File: config.mk
export PLATFORM = ihp-sg13g2
export DESIGN_NAME = traffic_light_ctrl
export DESIGN_NICKNAME = d
export VERILOG_FILES = /design/src/rtl/traffic_light_ctrl_pkg.sv /design/src/rtl/traffic_light_ctrl_phase_timer.sv /design/src/rtl/traffic_light_ctrl.sv
export SDC_FILE = /design/constraint.sdc
export NUM_CORES = 1
export LEC_CHECK = 0
export ABC_AREA = 1
export BUFFER_PORTS_ARGS = -buffer_cell sg13g2_buf_2
export CAP_MARGIN = 0
export CORE_AREA = 25 25 88 91
export DETAILED_ROUTE_END_ITERATION = 8
export DIE_AREA = 0 0 113 116
export PLACE_DENSITY = 0.68
export REMOVE_ABC_BUFFERS = 1
export SLEW_MARGIN = 20
export SYNTH_ARGS = -nofsm -noshare
export SYNTH_HDL_FRONTEND = slang
export SYNTH_HIERARCHICAL = 1
export SYNTH_SLANG_ARGS = --single-unit
File: constraint.sdc
create_clock -name CLK -period 1.3 [get_ports CLK]
set_input_delay 0.195 -clock CLK [delete_from_list [all_inputs] [get_ports CLK]]
set_output_delay 0.195 -clock CLK [all_outputs]
set_load 0.03 [all_outputs]
File: src/rtl/traffic_light_ctrl_pkg.sv
// traffic_light_ctrl_pkg: state codes, lamp encodings and lamp decode shared by the intersection controller.
package traffic_light_ctrl_pkg;
   typedef enum logic [2:0] {
      A_GRN    = 3'd0,
      A_YEL    = 3'd1,
      RED_AB   = 3'd2,
      B_GRN    = 3'd3,
      B_YEL    = 3'd4,
      RED_BA   = 3'd5,
      PED_WALK = 3'd6
   } state_e;
   localparam logic [1:0] LAMP_GRN = 2'b00;
   localparam logic [1:0] LAMP_YEL = 2'b01;
   localparam logic [1:0] LAMP_RED = 2'b10;
   function automatic logic [1:0] lamp(input state_e s, input state_e grn, input state_e yel);
      return s == grn ? LAMP_GRN : s == yel ? LAMP_YEL : LAMP_RED;
   endfunction
endpackage

File: src/rtl/traffic_light_ctrl_phase_timer.sv
// traffic_light_ctrl_phase_timer: saturating phase timer with synchronous clear and async active-low reset.
module traffic_light_ctrl_phase_timer #(
   parameter int CNT_W = 4
) (
   input  logic             CLK,
   input  logic             RESETB,
   input  logic             i_clr,
   output logic [CNT_W-1:0] o_cnt
);
   logic [CNT_W-1:0] r_cnt;
   always_ff @(posedge CLK or negedge RESETB)
      if (!RESETB) r_cnt <= '0;
      else if (i_clr) r_cnt <= '0;
      else if (~&r_cnt) r_cnt <= r_cnt + 1'b1;
   assign o_cnt = r_cnt;
endmodule

File: src/rtl/traffic_light_ctrl.sv
// traffic_light_ctrl: timed two-road light controller with min/max green, clearance and pedestrian WALK.
module traffic_light_ctrl
   import traffic_light_ctrl_pkg::*;
#(
   parameter int CNT_W         = 4,
   parameter int MIN_GREEN_CYC = 4,
   parameter int MAX_GREEN_CYC = 12,
   parameter int YELLOW_CYC    = 3,
   parameter int ALL_RED_CYC   = 2,
   parameter int WALK_CYC      = 5
) (
   input  logic       CLK,
   input  logic       RESETB,
   input  logic       TA,
   input  logic       TB,
   input  logic       PED_REQ,
   output logic [1:0] LA,
   output logic [1:0] LB,
   output logic       WALK,
   output logic [2:0] STATE
);
   localparam int MAXV = 2 ** CNT_W - 1;
   if (MIN_GREEN_CYC < 1 || YELLOW_CYC < 1 || ALL_RED_CYC < 1 || WALK_CYC < 1 ||
       MAX_GREEN_CYC > MAXV || YELLOW_CYC > MAXV || ALL_RED_CYC > MAXV || WALK_CYC > MAXV ||
       MAX_GREEN_CYC <= MIN_GREEN_CYC) begin : g_bad_params
      $error("traffic_light_ctrl: illegal timing parameters");
   end
   localparam logic [CNT_W-1:0] MIN_T  = CNT_W'(MIN_GREEN_CYC - 1);
   localparam logic [CNT_W-1:0] MAX_T  = CNT_W'(MAX_GREEN_CYC - 1);
   localparam logic [CNT_W-1:0] YEL_T  = CNT_W'(YELLOW_CYC - 1);
   localparam logic [CNT_W-1:0] RED_T  = CNT_W'(ALL_RED_CYC - 1);
   localparam logic [CNT_W-1:0] WALK_T = CNT_W'(WALK_CYC - 1);
   state_e           r_state, w_nxt;
   logic [CNT_W-1:0] w_timer;
   logic             r_ped, r_nxt_b, w_enter_walk;
   traffic_light_ctrl_phase_timer #(.CNT_W(CNT_W)) u_timer (
      .CLK(CLK), .RESETB(RESETB), .i_clr(w_nxt != r_state), .o_cnt(w_timer)
   );
   always_comb begin
      w_nxt = r_state;
      case (r_state)
         A_GRN:    w_nxt = w_timer >= MIN_T && (r_ped || !TA || (TB && w_timer >= MAX_T)) ? A_YEL : A_GRN;
         A_YEL:    w_nxt = w_timer == YEL_T ? (r_ped ? PED_WALK : RED_AB) : A_YEL;
         RED_AB:   w_nxt = w_timer == RED_T ? B_GRN : RED_AB;
         B_GRN:    w_nxt = w_timer >= MIN_T && (r_ped || !TB || (TA && w_timer >= MAX_T)) ? B_YEL : B_GRN;
         B_YEL:    w_nxt = w_timer == YEL_T ? (r_ped ? PED_WALK : RED_BA) : B_YEL;
         RED_BA:   w_nxt = w_timer == RED_T ? A_GRN : RED_BA;
         PED_WALK: w_nxt = w_timer == WALK_T ? (r_nxt_b ? B_GRN : A_GRN) : PED_WALK;
         default:  w_nxt = A_GRN;
      endcase
   end
   assign w_enter_walk = w_nxt == PED_WALK && r_state != PED_WALK;
   // Outputs are decoded from the next state so they change on the same edge as r_state.
   always_ff @(posedge CLK or negedge RESETB)
      if (!RESETB) begin
         r_state <= A_GRN;
         r_ped   <= 1'b0;
         r_nxt_b <= 1'b1;
         LA      <= LAMP_GRN;
         LB      <= LAMP_RED;
         WALK    <= 1'b0;
         STATE   <= 3'd0;
      end else begin
         r_state <= w_nxt;
         r_ped   <= w_enter_walk ? 1'b0 : r_ped | (PED_REQ && r_state != PED_WALK);
         if (w_enter_walk) r_nxt_b <= r_state == A_YEL;
         LA      <= lamp(w_nxt, A_GRN, A_YEL);
         LB      <= lamp(w_nxt, B_GRN, B_YEL);
         WALK    <= w_nxt == PED_WALK;
         STATE   <= w_nxt;
      end
endmodule

==> metrics.cfg, run 1 <==
[sta]
hold_viol=0
setup_viol=0
grt_setup_unrepaired=true
max_slew.worst_pin.slew_ns=0.231
drv_fanout=0
final_max_slew_viol_count=0
skew_ns=0.00554
fin_crit_sh_pct=99.4
slew_headroom_pct=90.8
finalCriticalPeriod_ns=1.29
fmax_mhz=774

[worst_setup_path]
crit_required_ns=1.36
worst_setup_path_end_kind=flop
arrival_ns=1.35
critPathKind=reg -> reg
worstSetupEndpoint=u_timer/o_cnt[2]$_DFFE_PN0P_
r2r-start=u_timer/o_cnt[2]$_DFFE_PN0P_
setup.worst_path.start=u_timer/o_cnt[2]$_DFFE_PN0P_
crit_fanout=5
r2r_cells=14
r2r_end=u_timer/o_cnt[2]$_DFFE_PN0P_
worstSetupStartpointType=flop
ff2ff_setup_slack_ns=0.008

[clock_tree]
cts_sinks=14
htreeDepth=1
cts_tree=built
cts_root_buffer=buf_2
numCtsBuffers=3
clk_pin_slew_ns=0.08
cts_hold_buf=0
clk_path_buf_depth=2
clk_latency_ns=0.17

[floorplan]
die_w_um=113
num_rows=17
design.portCount=13
dieArea_um2=13100
die_y_um=116
core_um2=4010
start_util_pct=38.1
tap_cells=0

[layout]
area_growth_pct=24.1
fillers=263
finalNetCount=158
diodes=0
regArea_um2=697
fin_util_pct=47.3
drive_gt1_share_pct=36.4
multi_input_area_um2=780

[route]
wl_per_cell_um=19.1
drt_iter0_markers=39
post_drt_via_cell_ratio=5.19
postRouteAntennaNets=0
num_vias=784
drc=0
drtPass1Iterations=4
drt-total-wl_mm=2.89

[min_path]
hold_class=in -> reg

[logic_synthesis]
ys_seq_area_share_pct=44.9
ys_types=19
syn_inst=112
synth_area_um2=1530
avgSynthCellArea_um2=13.6
yosys_warnings=4
synth-seq-cells=14

[global_route]
grt_pass1_wl_mm=4.42
grt_antenna_before_repair=0
grt_usage_pct=3.05
grt_max_degree=9
gr-total-overflow=0
first_global_vias=739

[power]
power_leakage_nw=136
peakVddDrop_uv=8350
power_mw=1.89
power.density_nw_per_um2=995

[placement]
io_buffer_count=12
gp_congestion=0.454
place_hpwl_mm=2.12

[outcome]
run_status=finished clean

[run]
maxCapViolations=0

[where the power goes]
group	internal, mW	switching [mW]
Sequential	0.805	0.0871
Combinational	0.337	0.529
Clock	0.0465	0.0817
Total	1.19	0.698
[registers in the layout, indices dropped and copies added (netlist names)]
register / cells
LA: 2
WALK: 1
LB: 2
r_state: 3
u_timer/o_cnt: 4
r_ped: 1
r_nxt_b: 1
[placed cells by master, fill, tap and decap left out, drive strengths merged]
cell type  count
nand2b         5
nand4          1
dfrbpq        14
o21ai          3
nor2          18
nand3b         1
a21oi          5
nand2         30
inv           15
xnor2          2
nor3           4
nor2b          4
buf           39
nand3         10
[routing by layer]
| layer | share of wire [%] | global-route usage (%) | vias up | routed length [um] |
|---|---|---|---|---|
| Metal5 | 0 | 0 | - | 0 |
| Metal4 | 2.8 | 0 | 0 | 82 |
| Metal3 | 37 | 4.14 | 14 | 1070 |
| Metal2 | 60 | 8.47 | 331 | 1740 |
| Metal1 | - | - | 439 | - |
[critical path, stage by stage, from the launching register on]
cell and delay (ns):
dfrbpq_2 0.23, buf_1 0.08, buf_1 0.07, buf_1 0.08
buf_1 0.07, buf_1 0.06, buf_1 0.06, buf_1 0.06
buf_1 0.06, buf_1 0.07, buf_1 0.06, buf_1 0.06
buf_1 0.08, o21ai_1 0.08, nor2_1 0.06
[what timing repair did]
item | CTS | global route
pin swaps | 1 | 8
setup buffers | 1 | 18
resized for setup | 7 | 11
setup endpoints to repair | 3 | 9
[cell usage after synthesis]
cell type  instances  area, um^2
nor2b_2            2        25.4
nor2_1            15         109
nand2_1           23         167
nand2_2            7        76.2
nor2_2             3        32.7
dfrbpq_1          14         686
nand2b_1           3        27.2
nand3_1           10        90.7
a21oi_1            5        45.4
o21ai_1            3        27.2
inv_1              8        43.5
nor2b_1            2        18.1
nand3b_1           1        12.7
nand4_1            1        10.9
inv_8              1        18.1
inv_2              6        43.5
nor3_1             4        36.3
nand2b_2           2        29.0
xnor2_1            2        29.0
[how the worst min path moves through the flow]
stage | start | endpoint | slack, ns | depth (start not counted)
after floorplan | r_nxt_b$_DFFE_PN1P_ | r_nxt_b$_DFFE_PN1P_ | 0.27 | 2
after global placement | r_nxt_b$_DFFE_PN1P_ | r_nxt_b$_DFFE_PN1P_ | 0.31 | 2
after detailed placement | r_nxt_b$_DFFE_PN1P_ | r_nxt_b$_DFFE_PN1P_ | 0.29 | 2
after CTS | PED_REQ | r_ped$_DFF_PN0_ | 0.21 | 3
after global routing | PED_REQ | r_ped$_DFF_PN0_ | 0.21 | 3
final | PED_REQ | r_ped$_DFF_PN0_ | 0.21 | 3
[logic make-up after synthesis]
group | share of synthesized area (%)
buffers and inverters | 6.89
AND/OR/NAND/NOR | 41.6
XOR/XNOR | 1.90
AO/OA/AOI/OAI | 4.75
flip-flops | 44.9
[layout make-up]
cell class | count | area share (%)
Sequential cell | 14 | 36.7
Inverter | 15 | 5.65
Timing Repair Buffer | 36 | 15.0
Clock buffer | 3 | 1.44
Multi-Input combinational cell | 83 | 41.1
[stage by stage]
step	hold slack (ns)	setup TNS, ns	worst slack [ns]	std cells	area, um^2
5_1_grt	0.210	-0.190	-0.125	151	1900
4_1_cts	0.207	0	0.0122	133	1730
3_5_place_dp	0.292	-0.00207	-0.00207	129	1670
6_report	0.214	0	0.00781	151	1900
2_1_floorplan	0.267	0	0.0264	112	1530
3_3_place_gp	0.306	0	0.0347	129	1670
Note: power is estimated with default switching activity, not from simulation.
==> run 2, diff against run 1 <==
--- a/config.mk
+++ b/config.mk
@@ -5,7 +5,6 @@
 export SDC_FILE = /design/constraint.sdc
 export NUM_CORES = 1
 export LEC_CHECK = 0
-export ABC_AREA = 1
 export BUFFER_PORTS_ARGS = -buffer_cell sg13g2_buf_2
 export CAP_MARGIN = 0
 export CORE_AREA = 25 25 88 91
==> metrics.cfg, run 2 <==
[floorplan]
core_um2=4010  ; unchanged
start_util_pct=38.1  ; +0.045 points
design.portCount=13  ; unchanged
die_w_um=113  ; unchanged
num_rows=17  ; unchanged
die_y_um=116  ; unchanged
tap_cells=0  ; unchanged
dieArea_um2=13100  ; unchanged

[worst_setup_path]
arrival_ns=1.28  ; -0.07 ns
worstSetupStartpointType=flop
worst_setup_path_end_kind=flop
crit_required_ns=1.36  ; about the same
crit_fanout=7  ; +2
critPathKind=reg -> reg

[global_route]
grt_max_degree=9  ; unchanged
first_global_vias=772  ; +4.5%
grt_usage_pct=3.05  ; unchanged
grt_pass1_wl_mm=4.38  ; -0.97%
gr-total-overflow=0  ; unchanged
grt_antenna_before_repair=0  ; unchanged

[route]
wl_per_cell_um=20.2  ; +5.7%
drtPass1Iterations=4  ; unchanged
drt_iter0_markers=58  ; +49%
drt-total-wl_mm=2.71  ; -6.2%
num_vias=783  ; -0.13%
drc=0  ; unchanged
postRouteAntennaNets=0  ; unchanged
post_drt_via_cell_ratio=5.84  ; +13%

[power]
power.density_nw_per_um2=1080  ; +8.4%
power_mw=1.96  ; +3.9%
power_leakage_nw=144  ; +5.4%
peakVddDrop_uv=5320  ; -36%

[logic_synthesis]
yosys_warnings=4  ; unchanged
avgSynthCellArea_um2=15.6  ; +14%
ys_types=25  ; +6
synth-seq-cells=14  ; unchanged
synth_most_common_cell=dfrbpq_1
syn_inst=98  ; -13%
synth_area_um2=1530  ; +0.12%
yosys.area_share.simple_pct=32.5  ; -9.1 points
synth-xor-area-share_pct=0  ; -1.9 points
synth_area_leaders=dfrbpq_1 (45%), a21oi_1 (5.3%), nor2b_1 (5.3%), nand2b_1 (3.6%), nor2_1 (3.3%)
muxShareOfSynthArea_pct=1.19  ; +1.2 points
synth_top_cell_by_area=dfrbpq_1
synth_comb_area_leader=simple AND/OR/NAND/NOR gates
ys_seq_area_share_pct=44.8  ; -0.051 points
synth-main-ff-cell=dfrbpq_1
synth_top_area_share_pct=44.8  ; -0.051 points
yosys-top-cells-count=dfrbpq_1 (14), a21oi_1 (9), nor2b_1 (9)
synth_compound_area_share_pct=15.3  ; +11 points

[sta]
final_max_slew_viol_count=0  ; unchanged
finalCriticalPeriod_ns=1.22  ; -0.0690 ns
fin_crit_sh_pct=94.1  ; -5.3 points
drv_fanout=0  ; unchanged
fmax_mhz=818  ; +5.6%
max_slew.worst_pin.slew_ns=0.220  ; -0.0109 ns
hold_viol=0  ; unchanged
grt_setup_unrepaired=true
setup_viol=0  ; unchanged
slew_headroom_pct=91.2  ; +0.43 points
skew_ns=0.00955  ; +0.00401 ns

[layout]
final_area_um2=1820  ; -4.1%
largest_reg_flops=4  ; unchanged
finalNetCount=141  ; -11%
area_growth_pct=18.9
diodes=0  ; unchanged
drive_gt1_share_pct=22.4  ; -14 points
layout_common_cells=buf_2 (20), buf_1 (20), dfrbpq_1 (12)

[placement]
io_buffer_count=12  ; unchanged
place_hpwl_mm=2.20  ; +3.8%
gp_congestion=0.487  ; +7.2%
dpl_cell_area_um2=1720  ; +2.7%

[outcome]
run_status=finished clean

[min_path]
hold_class=in -> async

[run]
maxCapViolations=0  ; unchanged

[clock_tree]
clk_path_buf_depth=2  ; unchanged
numCtsBuffers=3  ; unchanged
cts_sinks=14  ; unchanged
clk_latency_ns=0.18  ; about the same
clk_pin_slew_ns=0.08  ; about the same
cts_tree=built
cts_hold_buf=0  ; unchanged
htreeDepth=1  ; unchanged
cts_root_buffer=buf_2

==> run 2: changes by cell type after synthesis, sizes merged, moves of 3 or more <==
cell    before  now
nor2b        4    9
nand3       10    4
inv         15    5
nor2        18    7
and2         0    5
nand2       30    5
nand2b       5    8
buf          0    4
a21oi        5    9
a21o         0    4
a221oi       0    3
==> run 2: cell families (layout without fill, tap and decap cells) <==
| kind of cell | Yosys count | after routing |
|---|---|---|
| AND/OR/NAND/NOR | 52 | 52 |
| buffers and inverters | 9 | 45 |
| AO/OA/AOI/OAI | 22 | 22 |
| flip-flops | 14 | 14 |
| multiplexers | 1 | 1 |
==> run 2: repair_timing <==
item                                   CTS  global route
setup endpoints to repair                2            10
gates resized for setup                  1             8
endpoints found under the hold margin    0             0
pin swaps                                1            11
setup buffers                            1             4
==> run 2: final timing paths <==
kind                                                   start                            to  slack (ns)  cells past startpoint
worst max-delay path            u_timer/o_cnt[0]$_DFFE_PN0P_               LB[1]$_DFF_PN1_        0.08                      8
worst min-delay path                                  RESETB  u_timer/o_cnt[3]$_DFFE_PN0P_        0.25                      1
worst max register to register  u_timer/o_cnt[0]$_DFFE_PN0P_               LB[1]$_DFF_PN1_        0.08                      8
worst min register to register           r_nxt_b$_DFFE_PN1P_           r_nxt_b$_DFFE_PN1P_        0.34                      2
max in group asynchronous                             RESETB                WALK$_DFF_PN0_        0.75                      2
min in group CLK                                     PED_REQ               r_ped$_DFF_PN0_        0.26                      3
==> run 2: cell type report <==
class	count	area, um^2
multi-input cells	75	775
inverters	5	27.2
flip-flops and latches	14	689
repair buffers	37	299
fillers	257	2190
clock buffers	3	27.2
==> run 2: stage by stage <==
step | hold slack [ns] | setup WS (ns) | TNS, ns | std cells | util [%]
after floorplan | 0.274 | -0.00175 | -0.00313 | 94 | -
after global placement | 0.299 | 0.0264 | 0 | 126 | 42.9
after detailed placement | 0.311 | -0.000177 | -0.000177 | 126 | 42.9
after CTS | 0.248 | -0.0103 | -0.0103 | 130 | 43.8
after global routing | 0.251 | -0.0383 | -0.157 | 134 | 45.3
final | 0.247 | 0.0768 | 0 | 134 | 45.3
==> run 2: critical path, cell delays in order (launching register included) <==
cell      delay (ns)
dfrbpq_2        0.22
buf_2           0.11
a21o_1          0.15
nand3_1         0.09
a21o_1          0.13
and3_1          0.08
buf_1           0.09
and3_1          0.09
or3_1           0.14
==> run 2: report_power, final <==
part / total (mW) / internal (mW) / switching (mW)
registers: 0.898 / 0.826 / 0.0726
clock network: 0.126 / 0.0464 / 0.0794
logic: 0.936 / 0.424 / 0.512
total: 1.96 / 1.30 / 0.664
==> run 2: layer usage <==
layer / global-route usage [%] / routed length, um / vias up
Metal1: - / - / 425
Metal2: 7.70 / 1370 / 332
Metal3: 4.65 / 1180 / 26
Metal4: 0.141 / 163 / 0
Metal5: 0 / 0 / -
==> run 3, diff against run 2 <==
==> constraint.sdc (replaced) <==
create_clock -name CLK -period 1.3 [get_ports CLK]
set_input_delay 0.065 -clock CLK [delete_from_list [all_inputs] [get_ports CLK]]
set_output_delay 0.065 -clock CLK [all_outputs]
set_load 0.03 [all_outputs]
==> metrics.cfg, run 3 (synthesis results as in run 2) <==
[outcome]
run_status=finished clean

[floorplan]
num_rows=17  ; unchanged
start_util_pct=38.1  ; unchanged
die_y_um=116  ; unchanged
dieArea_um2=13100  ; unchanged
core_um2=4010  ; unchanged
design.portCount=13  ; unchanged
die_w_um=113  ; unchanged
tap_cells=0  ; unchanged

[layout]
area_growth_pct=20.3
fillers=257  ; unchanged
regArea_um2=691  ; +0.26%
drive_gt1_share_pct=23.4  ; +0.97 points
stdcell_count=137  ; +2.2%
layout_common_cells=buf_2 (22), buf_1 (20), dfrbpq_1 (11)
largest_reg_flops=4  ; unchanged
finalNetCount=144  ; +2.1%
final_common_cell=buf_2
diodes=0  ; unchanged
fin_util_pct=45.9  ; +0.54 points
multi_input_area_um2=762  ; -1.6%

[sta]
hold_viol=0  ; unchanged
tns_ns=0  ; unchanged
fin_crit_sh_pct=96.2  ; +2.1 points
hold_slack_ns=0.118  ; -0.129 ns
drv_fanout=0  ; unchanged
setup_viol=0  ; unchanged
max_slew.worst_pin.slew_ns=0.220  ; -0.000555 ns
grt_setup_unrepaired=true
fmax_mhz=800  ; -2.2%
slew_headroom_pct=91.2  ; about the same
skew_ns=0.0115  ; +0.00191 ns
finalCriticalPeriod_ns=1.25  ; +0.0274 ns
final_max_slew_viol_count=0  ; unchanged

[clock_tree]
clk_latency_ns=0.18  ; about the same
clk_path_buf_depth=2  ; unchanged
cts_tree=built
cts_sinks=14  ; unchanged
numCtsBuffers=3  ; unchanged
cts_root_buffer=buf_2
clk_pin_slew_ns=0.08  ; about the same
cts_hold_buf=0  ; unchanged
htreeDepth=1  ; unchanged

[worst_setup_path]
crit_required_ns=1.36  ; about the same
crit_fanout=7  ; unchanged
arrival_ns=1.31  ; +0.03 ns
r2r_end=LB[1]$_DFF_PN1_
r2r_cells=6  ; -2
worstSetupStartpointType=flop
worst_setup_path_end_kind=flop
ff2ff_setup_slack_ns=0.05  ; -0.03 ns
r2r-start=u_timer/o_cnt[2]$_DFFE_PN0P_
critPathKind=reg -> reg

[run]
maxCapViolations=0  ; unchanged

[route]
drt_iter0_markers=61  ; +5.2%
drtPass1Iterations=4  ; unchanged
drc=0  ; unchanged
drt-total-wl_mm=2.96  ; +9.1%
post_drt_via_cell_ratio=6.18  ; +5.7%
wl_per_cell_um=21.6  ; +6.7%
num_vias=846  ; +8.0%
postRouteAntennaNets=0  ; unchanged

[global_route]
grt_max_degree=9  ; unchanged
gr-total-overflow=0  ; unchanged
grt_usage_pct=3.07  ; +0.023 points
first_global_vias=776  ; +0.52%
grt_antenna_before_repair=0  ; unchanged
grt_pass1_wl_mm=4.55  ; +4.0%

[power]
power.density_nw_per_um2=1080  ; +0.35%
power_leakage_nw=141  ; -1.6%
peakVddDrop_uv=7470  ; +41%

[placement]
dp.cells=126  ; unchanged
place_hpwl_mm=2.21  ; +0.43%
io_buffer_count=12  ; unchanged
gp_congestion=0.486  ; about the same

[min_path]
hold_class=in -> async

run 3: cell count changes in the layout (fill, tap and decap cells not counted):
cell | before | now
dfrbpq_2 | 2 | 3
nand2b_1 | 5 | 6
nor2b_2 | 1 | 0
nand2b_2 | 3 | 2
nor2_2 | 0 | 1
nor2_1 | 7 | 6
dfrbpq_1 | 12 | 11
buf_4 | 0 | 1
nor3_2 | 2 | 1
nor2b_1 | 8 | 9
nor3_1 | 3 | 4
buf_2 | 20 | 22
run 3: per-stage QoR:
stage / total power [mW] / cell area, um^2 / setup WS (ns)
floorplan: 1.46 / 1460 / -0.00175
global placement: 1.75 / 1720 / 0.0474
detailed placement: 1.76 / 1720 / 0.00644
CTS: 1.90 / 1760 / 0.00573
global route: 2.13 / 1840 / -0.0373
finish: 1.99 / 1840 / 0.0494
run 3: final cells by class:
| cell class | instances | area share [%] |
|---|---|---|
| clock buffers | 3 | 1.48 |
| multi-input cells | 75 | 41.4 |
| inverters | 5 | 1.48 |
| flip-flops and latches | 14 | 37.6 |
| repair buffers | 40 | 18.0 |
run 3: per-layer routing:
metal	vias to the layer above	global-route usage (%)	wire, um
Metal1	431	-	-
Metal2	379	8.02	1540
Metal3	36	4.59	1240
Metal4	0	0	174
Metal5	-	0	0
run 3: repair_timing:
action                     CTS  global route
gates cloned                 0             0
setup buffers                1             7
setup endpoints to repair    1            12
gates resized for setup      0            11
pin swaps                    1            13
run 3: where the power goes:
part | internal, mW | switching, mW | total, mW
Sequential | 0.827 | 0.0669 | 0.894
Combinational | 0.439 | 0.531 | 0.970
Clock | 0.0465 | 0.0800 | 0.127
run 3: worst max path at each step:
stage	to	start	cells after the start	slack [ns]
after floorplan	u_timer/o_cnt[1]$_DFFE_PN0P_	r_state[2]$_DFF_PN0_	6	-0.002
after global placement	LB[1]$_DFF_PN1_	u_timer/o_cnt[1]$_DFFE_PN0P_	6	0.05
after detailed placement	LB[1]$_DFF_PN1_	u_timer/o_cnt[1]$_DFFE_PN0P_	6	0.006
after CTS	LB[1]$_DFF_PN1_	u_timer/o_cnt[2]$_DFFE_PN0P_	6	0.006
after global routing	LB[1]$_DFF_PN1_	u_timer/o_cnt[2]$_DFFE_PN0P_	6	-0.04
final	LB[1]$_DFF_PN1_	u_timer/o_cnt[2]$_DFFE_PN0P_	6	0.05
run 3: worst max-delay path, cell delays in order (launching register included):
cell and delay, ns:
dfrbpq_2 0.21, or2_2 0.18, or3_1 0.17, a221oi_1 0.21, nand2b_2 0.12, and3_1 0.11, or3_1 0.14
